<file path="src/rtl/pwm_duty_ctrl_if.sv">
// pwm_duty_ctrl_if: button/ramp controls in, PWM generator step pulses and level shadow out
// Ports (controller view, modport master):
//   btn_up, btn_dn   in   raw asynchronous buttons, active high
//   ramp_mode        in   1 = automatic ramp toward target, 0 = manual
//   target[3:0]      in   ramp target, clamped to MAX_LEVEL inside the controller
//   duty_inc/dec     out  one-cycle step pulses to the PWM generator
//   duty_level[3:0]  out  shadow of the generator level
//   busy             out  ramp still moving toward the clamped target
interface pwm_duty_ctrl_if;
    logic       btn_up;
    logic       btn_dn;
    logic       ramp_mode;
    logic [3:0] target;
    logic       duty_inc;
    logic       duty_dec;
    logic [3:0] duty_level;
    logic       busy;
    modport master (
        input  btn_up, btn_dn, ramp_mode, target,
        output duty_inc, duty_dec, duty_level, busy
    );
    modport slave (
        output btn_up, btn_dn, ramp_mode, target,
        input  duty_inc, duty_dec, duty_level, busy
    );
endinterface

</file>
<file path="src/rtl/pwm_duty_ctrl.sv">
// pwm_duty_ctrl: debounced buttons or timed ramp drive inc/dec pulses to a PWM generator
// Ports:
//   clk     in  single clock
//   rst_n   in  asynchronous active-low reset
//   ctl_if  master modport of pwm_duty_ctrl_if (buttons, ramp controls, pulses, level, busy)
module pwm_duty_ctrl #(
    parameter int DEBOUNCE_CYCLES = 16,
    parameter int RAMP_INTERVAL   = 1000,
    parameter int MAX_LEVEL       = 10,
    parameter int RESET_LEVEL     = 5
) (
    input logic              clk,
    input logic              rst_n,
    pwm_duty_ctrl_if.master  ctl_if
);
    typedef enum logic [1:0] {IDLE, PULSE, HOLD, RAMP_WAIT} state_t;
    localparam logic [3:0]  MAX_L   = 4'(MAX_LEVEL);
    localparam logic [3:0]  RST_L   = 4'(RESET_LEVEL);
    localparam logic [7:0]  DB_N    = 8'(DEBOUNCE_CYCLES);
    localparam logic [15:0] RAMP_TC = 16'(RAMP_INTERVAL - 1);
    // bit 0 = up button, bit 1 = down button
    logic [1:0]      meta_q, sync_q, db_q, db_d, req_q, req_d, hit;
    logic [1:0][7:0] cnt_q, cnt_d;
    state_t          state_q;
    logic            inc_q, dec_q, busy_q;
    logic [3:0]      level_q, tgt_c;
    logic [15:0]     timer_q;
    assign tgt_c = (ctl_if.target > MAX_L) ? MAX_L : ctl_if.target;
    // hit: the synchronized level has differed for DEBOUNCE_CYCLES samples
    always_comb begin
        hit   = '0;
        db_d  = db_q;
        req_d = '0;
        cnt_d = '0;
        for (int i = 0; i < 2; i++) begin
            hit[i]   = (sync_q[i] != db_q[i]) && (cnt_q[i] + 8'd1 == DB_N);
            cnt_d[i] = (sync_q[i] == db_q[i] || hit[i]) ? 8'd0 : cnt_q[i] + 8'd1;
            db_d[i]  = hit[i] ? ~db_q[i] : db_q[i];
            req_d[i] = hit[i] & ~db_q[i];
        end
    end
    always_ff @(posedge clk or negedge rst_n) begin
        if (!rst_n) begin
            meta_q <= '0;
            sync_q <= '0;
            db_q   <= '0;
            req_q  <= '0;
            cnt_q  <= '0;
        end else begin
            meta_q <= {ctl_if.btn_dn, ctl_if.btn_up};
            sync_q <= meta_q;
            db_q   <= db_d;
            req_q  <= req_d;
            cnt_q  <= cnt_d;
        end
    end
    // pulses live only in PULSE; level moves on the same edge the pulse rises
    always_ff @(posedge clk or negedge rst_n) begin
        if (!rst_n) begin
            state_q <= IDLE;
            inc_q   <= 1'b0;
            dec_q   <= 1'b0;
            level_q <= RST_L;
            busy_q  <= 1'b0;
            timer_q <= '0;
        end else begin
            busy_q <= ctl_if.ramp_mode && (level_q != tgt_c);
            inc_q  <= 1'b0;
            dec_q  <= 1'b0;
            if (!ctl_if.ramp_mode) timer_q <= '0;
            case (state_q)
                IDLE: begin
                    if (ctl_if.ramp_mode) begin
                        state_q <= RAMP_WAIT;
                        timer_q <= '0;
                    end else if (req_q == 2'b01 && level_q != MAX_L) begin
                        inc_q   <= 1'b1;
                        level_q <= level_q + 4'd1;
                        state_q <= PULSE;
                    end else if (req_q == 2'b10 && level_q != 4'd0) begin
                        dec_q   <= 1'b1;
                        level_q <= level_q - 4'd1;
                        state_q <= PULSE;
                    end
                end
                PULSE: state_q <= HOLD;
                HOLD:  state_q <= ctl_if.ramp_mode ? RAMP_WAIT : IDLE;
                RAMP_WAIT: begin
                    if (!ctl_if.ramp_mode) begin
                        state_q <= IDLE;
                    end else if (timer_q == RAMP_TC) begin
                        timer_q <= '0;
                        if (level_q < tgt_c) begin
                            inc_q   <= 1'b1;
                            level_q <= level_q + 4'd1;
                            state_q <= PULSE;
                        end else if (level_q > tgt_c) begin
                            dec_q   <= 1'b1;
                            level_q <= level_q - 4'd1;
                            state_q <= PULSE;
                        end
                    end else begin
                        timer_q <= timer_q + 16'd1;
                    end
                end
                default: state_q <= IDLE;
            endcase
        end
    end
    assign ctl_if.duty_inc   = inc_q;
    assign ctl_if.duty_dec   = dec_q;
    assign ctl_if.duty_level = level_q;
    assign ctl_if.busy       = busy_q;
endmodule

</file>
<file path="src/flat_wrapper.sv">
// flat-port wrapper written by rule: the top's interface ports become plain ports
module pwm_duty_ctrl_flat 
#(
    parameter int DEBOUNCE_CYCLES = 16,
    parameter int RAMP_INTERVAL   = 1000,
    parameter int MAX_LEVEL       = 10,
    parameter int RESET_LEVEL     = 5
)
  (clk, rst_n, ctl_if_btn_up, ctl_if_btn_dn, ctl_if_ramp_mode, ctl_if_target, ctl_if_duty_inc, ctl_if_duty_dec, ctl_if_duty_level, ctl_if_busy);
  pwm_duty_ctrl_if ctl_if_i ();
  input logic clk;
  input logic rst_n;
  input wire logic [$bits(ctl_if_i.btn_up)-1:0] ctl_if_btn_up;
  input wire logic [$bits(ctl_if_i.btn_dn)-1:0] ctl_if_btn_dn;
  input wire logic [$bits(ctl_if_i.ramp_mode)-1:0] ctl_if_ramp_mode;
  input wire logic [$bits(ctl_if_i.target)-1:0] ctl_if_target;
  output wire logic [$bits(ctl_if_i.duty_inc)-1:0] ctl_if_duty_inc;
  output wire logic [$bits(ctl_if_i.duty_dec)-1:0] ctl_if_duty_dec;
  output wire logic [$bits(ctl_if_i.duty_level)-1:0] ctl_if_duty_level;
  output wire logic [$bits(ctl_if_i.busy)-1:0] ctl_if_busy;
  assign ctl_if_i.btn_up = ctl_if_btn_up;
  assign ctl_if_i.btn_dn = ctl_if_btn_dn;
  assign ctl_if_i.ramp_mode = ctl_if_ramp_mode;
  assign ctl_if_i.target = ctl_if_target;
  assign ctl_if_duty_inc = ctl_if_i.duty_inc;
  assign ctl_if_duty_dec = ctl_if_i.duty_dec;
  assign ctl_if_duty_level = ctl_if_i.duty_level;
  assign ctl_if_busy = ctl_if_i.busy;
  pwm_duty_ctrl #(.DEBOUNCE_CYCLES(DEBOUNCE_CYCLES), .RAMP_INTERVAL(RAMP_INTERVAL), .MAX_LEVEL(MAX_LEVEL), .RESET_LEVEL(RESET_LEVEL)) u_core (.clk(clk), .rst_n(rst_n), .ctl_if(ctl_if_i));
endmodule
</file>
<file path="config.mk">
export PLATFORM = asap7
export DESIGN_NAME = pwm_duty_ctrl_flat
export DESIGN_NICKNAME = d
export VERILOG_FILES = /design/src/rtl/pwm_duty_ctrl_if.sv /design/src/rtl/pwm_duty_ctrl.sv /design/src/flat_wrapper.sv
export SDC_FILE = /design/constraint.sdc
export NUM_CORES = 1
export LEC_CHECK = 0
export BUFFER_PORTS_ARGS = -buffer_cell BUFx2_ASAP7_75t_R
export CORE_MARGIN = 2
export CORE_UTILIZATION = 30
export CORNER = WC
export DETAILED_ROUTE_END_ITERATION = 6
export GPL_TIMING_DRIVEN = 1
export PLACE_DENSITY = 0.56
export SETUP_SLACK_MARGIN = 30.0
export SYNTH_ARGS = -nofsm -noshare
export SYNTH_HDL_FRONTEND = slang
export SYNTH_SLANG_ARGS = --single-unit
</file>
<file path="constraint.sdc">
# times in ps, capacitances in fF
create_clock -name clk -period 555 [get_ports clk]
set_input_delay 0 -clock clk [delete_from_list [all_inputs] [get_ports clk]]
set_output_delay 0 -clock clk [all_outputs]
set_load 1 [all_outputs]
</file>
==> results of run 1 <==
==> metrics by stage <==
stage | instances | hold WS (ps) | power (W) | cell area, um^2
floorplan | 299 | -42.8 | 0.000117 | 40.2
global placement | 395 | 6.91 | 0.000128 | 43.7
detailed placement | 395 | 6.92 | 0.000128 | 43.7
CTS | 419 | 4.66 | 0.000182 | 45.8
global route | 421 | 5.73 | 0.000190 | 46.0
finish | 421 | 7.51 | 0.000181 | 46.0
==> cells in the final DEF, fill, tap and decap left out, drive strengths merged, types with 5 or more instances in the layout <==
cell,n
AND2,13
OA21,12
XOR2,11
TIEHI,49
DFFASRHQN,49
NAND2,8
NOR2,5
BUF,47
XNOR2,7
AO21,23
OR2,11
INV,25
OAI21,18
OR3,20
AND3,15
==> layout make-up <==
class	count	area, um^2	share of cell area (%)
timing repair buffer	39	2.89	6.28
tie	49	2.14	4.66
multi-input combinational	169	17.9	38.9
sequential	49	18.6	40.4
tap	82	2.39	5.20
clock buffer	8	0.991	2.16
inverter	25	1.09	2.38
==> what timing repair did <==
| item | CTS | global route |
|---|---|---|
| hold endpoints to repair | 37 | 0 |
| hold buffers | 16 | 0 |
| setup endpoints to repair | 0 | 2 |
| setup buffers | 0 | 2 |
| gates resized for setup | 0 | 0 |
==> path summary, 6_finish.rpt <==
kind / from / to / slack (ps) / cells after the start
setup / recovery: u_core.timer_q[1] / u_core.timer_q[15] / 44 / 7
hold / removal: ctl_if_target[0] / u_core.ctl_if.busy / 8 / 4
setup reg to reg: u_core.timer_q[1] / u_core.timer_q[15] / 44 / 7
hold reg to reg: u_core.meta_q[1] / u_core.sync_q[1] / 67 / 1
max in group asynchronous: rst_n / u_core.db_q[0] / 449 / 5
min in group asynchronous: rst_n / u_core.cnt_q[14] / 19 / 5
==> worst register-to-register path, stage by stage, from the launching register on <==
cell         delay (ps)
DFFASRHQNx1         113
OR3x1                55
OR5x1                67
OR3x1                63
OR3x1                67
OR3x1                62
OAI21x1              24
OA21x2               34
==> layer usage <==
| layer | routed length [um] | up-vias | part of all wire, % | track usage [%] |
|---|---|---|---|---|
| M7 | 0 | - | 0 | 0 |
| M6 | 0 | 0 | 0 | 0 |
| M5 | 15 | 0 | 2.4 | 1.09 |
| M4 | 33 | 16 | 5.2 | 0.854 |
| M3 | 312 | 70 | 49 | 6.83 |
| M2 | 273 | 1434 | 43 | 7.94 |
| M1 | - | 986 | - | - |
==> power breakdown <==
group | internal (W) | switching, W | total (W)
logic | 0.0000330 | 0.0000282 | 0.0000615
clock network | 0.0000259 | 0.0000253 | 0.0000512
registers | 0.0000600 | 0.00000832 | 0.0000684
total | 0.000119 | 0.0000617 | 0.000181
==> cells by family (layout without fill, tap and decap cells) <==
logic type	count (synthesis)	in the layout	share of synthesized area, %
xor+xnor	18	18	7.57
flops	49	49	48.7
simple gates	87	87	21.4
other cells	1	49	0.115
buf+inv	32	72	4.24
compound gates	64	64	18.0
==> state kept, by name, indices dropped and copies added, names as in the netlist <==
name                      cells
u_core.state_q                2
u_core.db_q                   2
u_core.sync_q                 2
u_core.meta_q                 2
u_core.ctl_if.duty_dec        1
u_core.ctl_if.busy            1
u_core.req_q                  2
u_core.cnt_q                 16
u_core.timer_q               16
u_core.ctl_if.duty_inc        1
u_core.ctl_if.duty_level      4
==> impl_results.md, run 1 <==
* Number of H-tree levels at 2
* Post-synth top area cell: DFFASRHQNx1
* CP most frequent cell: OR3x1
* Top_reg_cell synth: DFFASRHQNx1
* All-layer global routing usage at 3.43%
* First-pass GRT wire length at 1060 um
* Max-cap violations at 0
* CTS Buf Count at 5
* Worst slew margin at 35.5%
* Static leakage at 434 nW
* Fin worst setup slack at 44.1 ps
* Number of fill cells in the layout at 607
* Power Dens Cells at 3940 mW/mm^2
* Worst path bufs/invs at 0
* Fin Clk Skew at 6.01 ps
* Die span in y at 15.3 um
* Area Growth Syn to Fin at 20.6%
* Worst EP required at 612 ps
* Starting Density at 30.8%
* Unique masters post-synth at 30
* Router iterations before antenna repair at 2
* Startpoint types: flop
* Fmax at 1960 MHz
* Clk root buf: BUFx4
* Post-Syn Area at 38.1 um^2
* DP HPWL at 445 um
* Number of synthesis warnings at 1
* Post-synth top area share at 48.7%
* Fin. max-slew vios at 0
* RSZ-0062 raised after global routing: true
* PortBufs at 15
* Final Hold Viols at 0
* Worst hold path type: primary input to flop
* Vias in the first global route at 2,295
* Yosys reg bits at 49
* Most frequent cell after synthesis: DFFASRHQNx1
* Vias at 2,506
* Gr ovfl total at 0
* Crit end category: flop
* Nets@finish at 347
* Clock Sinks at 49
* CTS max path bufs at 2
* Max VDD drop at 1.51 mV
* Mean Syn Cell Area at 0.152 um^2
* RePlAce Congestion at 0.516
* CTS tree: done
* Sequential area share after synthesis at 48.7%
* Diode count at 0
* Worst-skew pair later-pin latency at 83 ps
* Pin count of the biggest net entering global routing at 31
* Asr flop ratio synth at 100%
* Delay-heaviest family, CP: simple AND/OR/NAND/NOR gates
* Status: finished clean
* Share of cells above drive strength 1 at 30.7%
* DRC violations left at 0
* Critical path's slowest cell: DFFASRHQNx1
* Die area at 233 um^2
* Area contributors post-synth: DFFASRHQNx1 (49%), OAI21x1 (5.5%), AO21x1 (5.3%)
* Core Area at 124 um^2
* ANT nets after route at 0
* Setup TNS at 0 ps
* Die span in x at 15.3 um
* Tmin final at 511 ps
* Reg clk slew, reported paths at 41 ps
* Slew @ Worst Pin at 206 ps
* Vias/cell at 5.95
* Dpl ws at 48.4 ps
* Slowest stage delay, CP at 113 ps
* I/O pin count at 16
* FP Rows at 41
* Crit path max fanout at 4
* Crit-path cells: OR3x1 -> OR5x1 -> OR3x1 -> OR3x1 -> OR3x1 -> OAI21x1 -> OA21x2
* Final period util at 92.1%
* Total Wirelength at 635 um
* Final core utilization at 37.2%
* Worst Path Class, Setup: flop to flop
* Drt wl/cell at 1.51 um
* Post-synth top cells: DFFASRHQNx1 (49), INVx1 (25), AO21x1 (23), OR3x1 (20), OAI21x1 (18)
* Final setup fails at 0
* DRT iter0 DRCs at 77
* Crit path arrival time at 568 ps
* Mapped Cells at 251
(Power assumes the default switching activity.)
==> inputs of run 2 (changes only) <==
--- a/config.mk
+++ b/config.mk
@@ -5,7 +5,7 @@
 export SDC_FILE = /design/constraint.sdc
 export NUM_CORES = 1
 export LEC_CHECK = 0
-export BUFFER_PORTS_ARGS = -buffer_cell BUFx2_ASAP7_75t_R
+export BUFFER_PORTS_ARGS = -buffer_cell BUFx4_ASAP7_75t_R
 export CORE_MARGIN = 2
 export CORE_UTILIZATION = 30
 export CORNER = WC
==> run 2 against run 1 <==
Effect of this change: cell area up 0.89%; clock skew is 0.40 ps higher; hold slack got worse by 6.9 ps; global-route usage grew 0.094 points; combinational power is 3.6% higher; flip-flop and latch count stayed put; sequential power up 1%; via count shrank 0.12%; first-iteration DRC count fell by 51%; sequential share of layout area shrank 0.36 points; critical path type unchanged; largest power group unchanged.
==> impl_results.md, run 2 (same netlist as run 1, synthesis figures left out) <==
* Status: finished clean (unchanged)
* Setup TNS at 0 ps (unchanged)
* Vias/cell at 5.93 (was 5.95)
* DRC violations left at 0 (unchanged)
* Tmin final at 509 ps (was 511 ps)
* Worst slew margin at 62.3% (was 35.5%)
* Clk root buf: BUFx4 (unchanged)
* PortBufs at 15 (unchanged)
* Crit-path cells: XNOR2x2 -> OR3x1 -> AO222x2 -> AO21x1 -> OR3x1 -> AO21x1 -> XNOR2x2 (was OR3x1 -> OR5x1 -> OR3x1 -> OR3x1 -> OR3x1 -> OAI21x1 -> OA21x2)
* Max VDD drop at 1.53 mV (was 1.51 mV)
* Share of cells above drive strength 1 at 30.9% (was 30.7%)
* Vias at 2,503 (was 2,506)
* Worst hold path type: primary input to async pin (was primary input to flop)
* Die area at 233 um^2 (unchanged)
* DP HPWL at 444 um (was 445 um)
* Grt M4 use at 0.854% (unchanged)
* Die span in x at 15.3 um (unchanged)
* CTS max path bufs at 2 (unchanged)
* Worst Path Class, Setup: flop to flop (unchanged)
* All-layer global routing usage at 3.53% (was 3.43%)
* CTS tree: done (unchanged)
* RePlAce Congestion at 0.503 (was 0.516)
* Reg-to-Reg End: u_core.ctl_if.duty_level[3] (was u_core.timer_q[15])
* Beginning of the critical path: u_core.ctl_if.duty_level[2] (was u_core.timer_q[1])
* Fmax at 1970 MHz (was 1960 MHz)
* Final setup fails at 0 (unchanged)
* Gr ovfl total at 0 (unchanged)
* Reg clk slew, reported paths at 40 ps (was 41 ps)
* Comb pwr share at 35.9% (was 34.0%)
* R2R Setup Slk at 46 ps (was 44 ps)
* Slowest stage delay, CP at 117 ps (was 113 ps)
* Grt peak-use layer: M2 (unchanged)
* Clock Sinks at 49 (unchanged)
* Total Wirelength at 640 um (was 635 um)
* Crit path to: u_core.ctl_if.duty_level[3] (was u_core.timer_q[15])
* Slew @ Worst Pin at 121 ps (was 206 ps)
* Vias in the first global route at 2,372 (was 2,295)
* Drt wl/cell at 1.52 um (was 1.51 um)
* Nets@finish at 349 (was 347)
* Number of H-tree levels at 2 (unchanged)
* Fin. max-slew vios at 0 (unchanged)
* Router iterations before antenna repair at 3 (was 2)
* P_int at 0.000115 W (was 0.000119 W)
* Startpoint types: flop (unchanged)
* Fin Hold WS at 0.639 ps (was 7.51 ps)
* I/O pin count at 16 (unchanged)
* CTS Buf Count at 5 (unchanged)
* Pin count of the biggest net entering global routing at 48 (was 31)
* Routed length on M3 at 326 um (was 312 um)
* Crit end category: flop (unchanged)
* WL M2 at 266 um (was 273 um)
* Max-cap violations at 0 (unchanged)
* Clk pwr share at 25.1% (was 28.3%)
* Area Growth Syn to Fin at 21.6% (was 20.6%)
* Die span in y at 15.3 um (unchanged)
* RSZ-0062 raised after global routing: false (was true)
* DRT iter0 DRCs at 38 (was 77)
* WL M4 at 29 um (was 33 um)
* GR Layer Usage M2 at 7.93% (was 7.94%)
* Power Dens Cells at 3820 mW/mm^2 (was 3940 mW/mm^2)
* Crit path arrival time at 563 ps (was 568 ps)
* Final period util at 91.7% (was 92.1%)
* Switch share at 34.9% (was 34.1%)
* Critical path's slowest cell: DFFASRHQNx1 (unchanged)
* Reg2Reg Depth at 7 (unchanged)
* Static leakage at 447 nW (was 434 nW)
* Commonest non-fill, non-tap cells in the layout: DFFASRHQNx1 (49), TIEHIx1 (49), INVx1 (25), BUFx2 (25), AO21x1 (23) (was DFFASRHQNx1 (49), TIEHIx1 (49), BUFx2 (39), INVx1 (25), AO21x1 (23))
* Final Hold Viols at 0 (unchanged)
* Worst EP required at 610 ps (was 612 ps)
* Crit path max fanout at 6 (was 4)
* Worst-skew pair later-pin latency at 83 ps (about the same)
* FP Rows at 41 (unchanged)
* Diode count at 0 (unchanged)
* Fin Clk Skew at 6.41 ps (was 6.01 ps)
* First-pass GRT wire length at 1090 um (was 1060 um)
* Part of the power in registers at 39.0% (was 37.8%)
* Psw at 0.0000619 W (was 0.0000617 W)
* Starting Density at 30.8% (unchanged)
* ANT nets after route at 0 (unchanged)
* M3 GRT Util at 7.16% (was 6.83%)
* Core Area at 124 um^2 (unchanged)
* Crit Reg-Reg Startpoint: u_core.ctl_if.duty_level[2] (was u_core.timer_q[1])
-- run 2: cell count changes in the layout (fill, tap and decap cells not counted) --
cell    delta
BUFx4     +15
BUFx10     -1
BUFx2     -14
INVx3      +1
BUFx6f     +1
BUFx5      -1
-- run 2: worst min-delay path by stage --
| stage | cells after the start | startpoint | to |
|---|---|---|---|
| global placement | 1 | ctl_if_btn_up | u_core.meta_q[0] |
| global route | 5 | rst_n | u_core.ctl_if.duty_level[2] |
| detailed placement | 1 | ctl_if_btn_up | u_core.meta_q[0] |
| CTS | 4 | ctl_if_btn_dn | u_core.meta_q[1] |
| floorplan | 0 | rst_n | u_core.ctl_if.duty_level[0] |
| finish | 5 | rst_n | u_core.ctl_if.duty_level[2] |
-- run 2: worst max-delay path: cells and delay by family (launching register included) --
family | cells | cell delay [ps]
XOR/XNOR | 2 | 110
AND/OR/NAND/NOR | 2 | 100
flip-flops | 1 | 117
AO/OA/AOI/OAI | 3 | 153
-- run 2: repair_timing --
action / 4_1_cts / 5_1_grt
endpoints found under the hold margin: 55 / 1
setup buffers: 0 / 4
endpoints found under the setup margin: 0 / 2
hold buffers: 16 / 1
-- run 2: power groups by stage --
stage          clock [W]  sequential (W)  combinational (W)
6_report       0.0000445       0.0000692          0.0000637
4_1_cts        0.0000459       0.0000694          0.0000633
5_1_grt        0.0000484       0.0000700          0.0000678
2_1_floorplan          0       0.0000675          0.0000494
3_3_place_gp           0       0.0000709          0.0000601
3_5_place_dp           0       0.0000712          0.0000603
-- run 2: metrics by stage --
stage                     total power, W  instance area (um^2)  worst slack [ps]  instances  utilization [%]
after global routing            0.000186                  46.4              31.9        422             37.5
after detailed placement        0.000131                  44.0              47.2        394             35.6
after global placement          0.000131                  44.0              53.8        394             35.6
final                           0.000177                  46.4              46.3        422             37.5
after CTS                       0.000179                  46.0              41.0        417             37.2
after floorplan                 0.000117                  40.2              30.1        299                -
-- run 2: layout make-up --
| cell class | count | area, um^2 |
|---|---|---|
| fillers | 598 | 77.3 |
| flip-flops and latches | 49 | 18.6 |
| well taps | 82 | 2.39 |
| tie cells | 49 | 2.14 |
| inverters | 25 | 1.09 |
| clock inverters | 1 | 0.0729 |
| multi-input cells | 169 | 17.9 |
| clock buffers | 6 | 0.714 |
| repair buffers | 41 | 3.50 |
-- run 2: metal layers --
metal | vias up | part of all wire (%)
M6 | 0 | 0
M2 | 1425 | 42
M4 | 16 | 4.5
M1 | 989 | -
M3 | 73 | 51
M5 | 0 | 2.8
M7 | - | 0
==> inputs of run 3 (changes only) <==
--- a/config.mk
+++ b/config.mk
@@ -11,8 +11,6 @@
 export CORNER = WC
 export DETAILED_ROUTE_END_ITERATION = 6
 export GPL_TIMING_DRIVEN = 1
-export PLACE_DENSITY = 0.56
-export SETUP_SLACK_MARGIN = 30.0
 export SYNTH_ARGS = -nofsm -noshare
 export SYNTH_HDL_FRONTEND = slang
 export SYNTH_SLANG_ARGS = --single-unit
==> run 3 against run 2 <==
Effect of this change: routed wire length up 0.47%; highest routed layer unchanged; via count up 2.3%; cell count unchanged; worst setup slack worse by 15 ps; global-route usage down 0.075 points; critical path depth unchanged.
==> impl_results.md, run 3 (same netlist as run 1, synthesis figures left out) <==
* Commonest non-fill, non-tap cells in the layout: DFFASRHQNx1 (49), TIEHIx1 (49), INVx1 (25), BUFx2 (24), AO21x1 (23) (was DFFASRHQNx1 (49), TIEHIx1 (49), INVx1 (25), BUFx2 (25), AO21x1 (23))
* Vias in the first global route at 2,428 (was 2,372)
* Fmax at 1910 MHz (was 1970 MHz)
* Crit path to: u_core.timer_q[15] (was u_core.ctl_if.duty_level[3])
* RSZ-0062 raised after global routing: false (unchanged)
* Final Hold Viols at 0 (unchanged)
* Number of fill cells in the layout at 623 (was 598)
* Fin worst setup slack at 31.5 ps (was 46.3 ps)
* Status: finished clean (unchanged)
* Clk root buf: BUFx4 (unchanged)
* CTS max path bufs at 2 (unchanged)
* PortBufs at 15 (unchanged)
* Core Area at 124 um^2 (unchanged)
* Die span in x at 15.3 um (unchanged)
* RePlAce Congestion at 0.511 (was 0.503)
* Crit path max fanout at 4 (was 6)
* CTS Buf Count at 5 (unchanged)
* Max VDD drop at 1.22 mV (was 1.53 mV)
* FP Rows at 41 (unchanged)
* Final setup fails at 0 (unchanged)
* Vias at 2,561 (was 2,503)
* All-layer global routing usage at 3.45% (was 3.53%)
* Worst slew margin at 63.2% (was 62.3%)
* Tmin final at 524 ps (was 509 ps)
* Fin Clk Skew at 6.36 ps (was 6.41 ps)
* Diode count at 0 (unchanged)
* Beginning of the critical path: u_core.timer_q[1] (was u_core.ctl_if.duty_level[2])
* Drt wl/cell at 1.52 um (about the same)
* Reg2Reg Depth at 7 (unchanged)
* Crit end category: flop (unchanged)
* Gr ovfl total at 0 (unchanged)
* DRC violations left at 0 (unchanged)
* Startpoint types: flop (unchanged)
* CTS tree: done (unchanged)
* Post-CTS Hold Fix Bufs at 18 (was 16)
* DRT iter0 DRCs at 64 (was 38)
* DP HPWL at 443 um (was 444 um)
* Worst Path Class, Setup: flop to flop (unchanged)
* Clock Sinks at 49 (unchanged)
* Starting Density at 30.8% (unchanged)
* ANT nets after route at 0 (unchanged)
* Die area at 233 um^2 (unchanged)
* Pin count of the biggest net entering global routing at 49 (was 48)
* Reg clk slew, reported paths at 44 ps (was 40 ps)
* Router iterations before antenna repair at 2 (was 3)
* Nets@finish at 348 (was 349)
* FF/Latch Area at 18.6 um^2 (unchanged)
* Dpl ws at 38.2 ps (was 47.2 ps)
* Worst EP required at 614 ps (was 610 ps)
* Setup TNS at 0 ps (unchanged)
* First-pass GRT wire length at 1080 um (was 1090 um)
* Vias/cell at 6.07 (was 5.93)
* Die span in y at 15.3 um (unchanged)
* Share of cells above drive strength 1 at 30.9% (unchanged)
* Reg-to-Reg End: u_core.timer_q[15] (was u_core.ctl_if.duty_level[3])
* Crit path arrival time at 582 ps (was 563 ps)
* Crit Reg-Reg Startpoint: u_core.timer_q[1] (was u_core.ctl_if.duty_level[2])
* Final period util at 94.3% (was 91.7%)
* Slew @ Worst Pin at 118 ps (was 121 ps)
* Number of H-tree levels at 2 (unchanged)
* I/O pin count at 16 (unchanged)
* Area occupied by multi-input gates at 17.9 um^2 (unchanged)
* Static leakage at 445 nW (was 447 nW)
* Area Growth Syn to Fin at 21.5% (was 21.6%)
* R2R Setup Slk at 31 ps (was 46 ps)
* Total Wirelength at 643 um (was 640 um)
* Fin. max-slew vios at 0 (unchanged)
* Post-CTS Setup Bufs at 0 (unchanged)
* Worst-skew pair later-pin latency at 84 ps (was 83 ps)
* Power Dens Cells at 3780 mW/mm^2 (was 3820 mW/mm^2)
* Max-cap violations at 0 (unchanged)
* Worst hold path type: primary input to flop (was primary input to async pin)
[run 3: report_power, final]
part | total [W] | internal, W | switching [W]
Clock | 0.0000429 | 0.0000152 | 0.0000277
Combinational | 0.0000631 | 0.0000354 | 0.0000275
Sequential | 0.0000691 | 0.0000599 | 0.00000904
Total | 0.000175 | 0.000110 | 0.0000642
[run 3: worst min-delay path by stage]
stage                                              to              from  slack (ps)  cells past startpoint
after CTS                          u_core.ctl_if.busy  ctl_if_target[0]           9                      4
after global routing               u_core.ctl_if.busy  ctl_if_target[0]          12                      4
after global placement               u_core.meta_q[0]     ctl_if_btn_up          19                      1
final                              u_core.ctl_if.busy  ctl_if_target[0]          10                      4
after detailed placement             u_core.meta_q[0]     ctl_if_btn_up          19                      1
after floorplan           u_core.ctl_if.duty_level[0]             rst_n         -43                      0
[run 3: per-stage QoR]
stage	util, %	power (W)	hold WS, ps	std cells	instance area, um^2
after global placement	35.7	0.000131	18.7	396	44.1
final	37.4	0.000175	10.2	422	46.3
after global routing	37.4	0.000182	11.7	422	46.3
after detailed placement	35.7	0.000131	18.7	396	44.1
after floorplan	-	0.000117	-42.8	299	40.2
after CTS	37.4	0.000177	8.82	422	46.3
[run 3: critical path, cell delays in order, from the launching register on]
cell and delay, ps:
DFFASRHQNx1 112, OR3x1 56, OR5x1 82, OR3x1 63, OR3x1 67, OR3x1 61, OAI21x1 23, OA21x2 33
[run 3: cell type report]
type	count	share of cell area, %
Inverter	25	2.36
Tie cell	49	4.63
Timing Repair Buffer	40	7.46
Multi-Input combinational cell	169	38.6
Sequential cell	49	40.1
Clock buffer	5	1.10
Tap cell	82	5.16
Clock inverter	3	0.566
[run 3: routing by layer]
layer,vias up,GRT usage (%),wire (um)
M7,-,0,0
M6,0,0,0
M5,0,1.11,17
M4,15,0.871,38
M3,93,7.26,340
M2,1465,7.51,246
M1,988,-,-
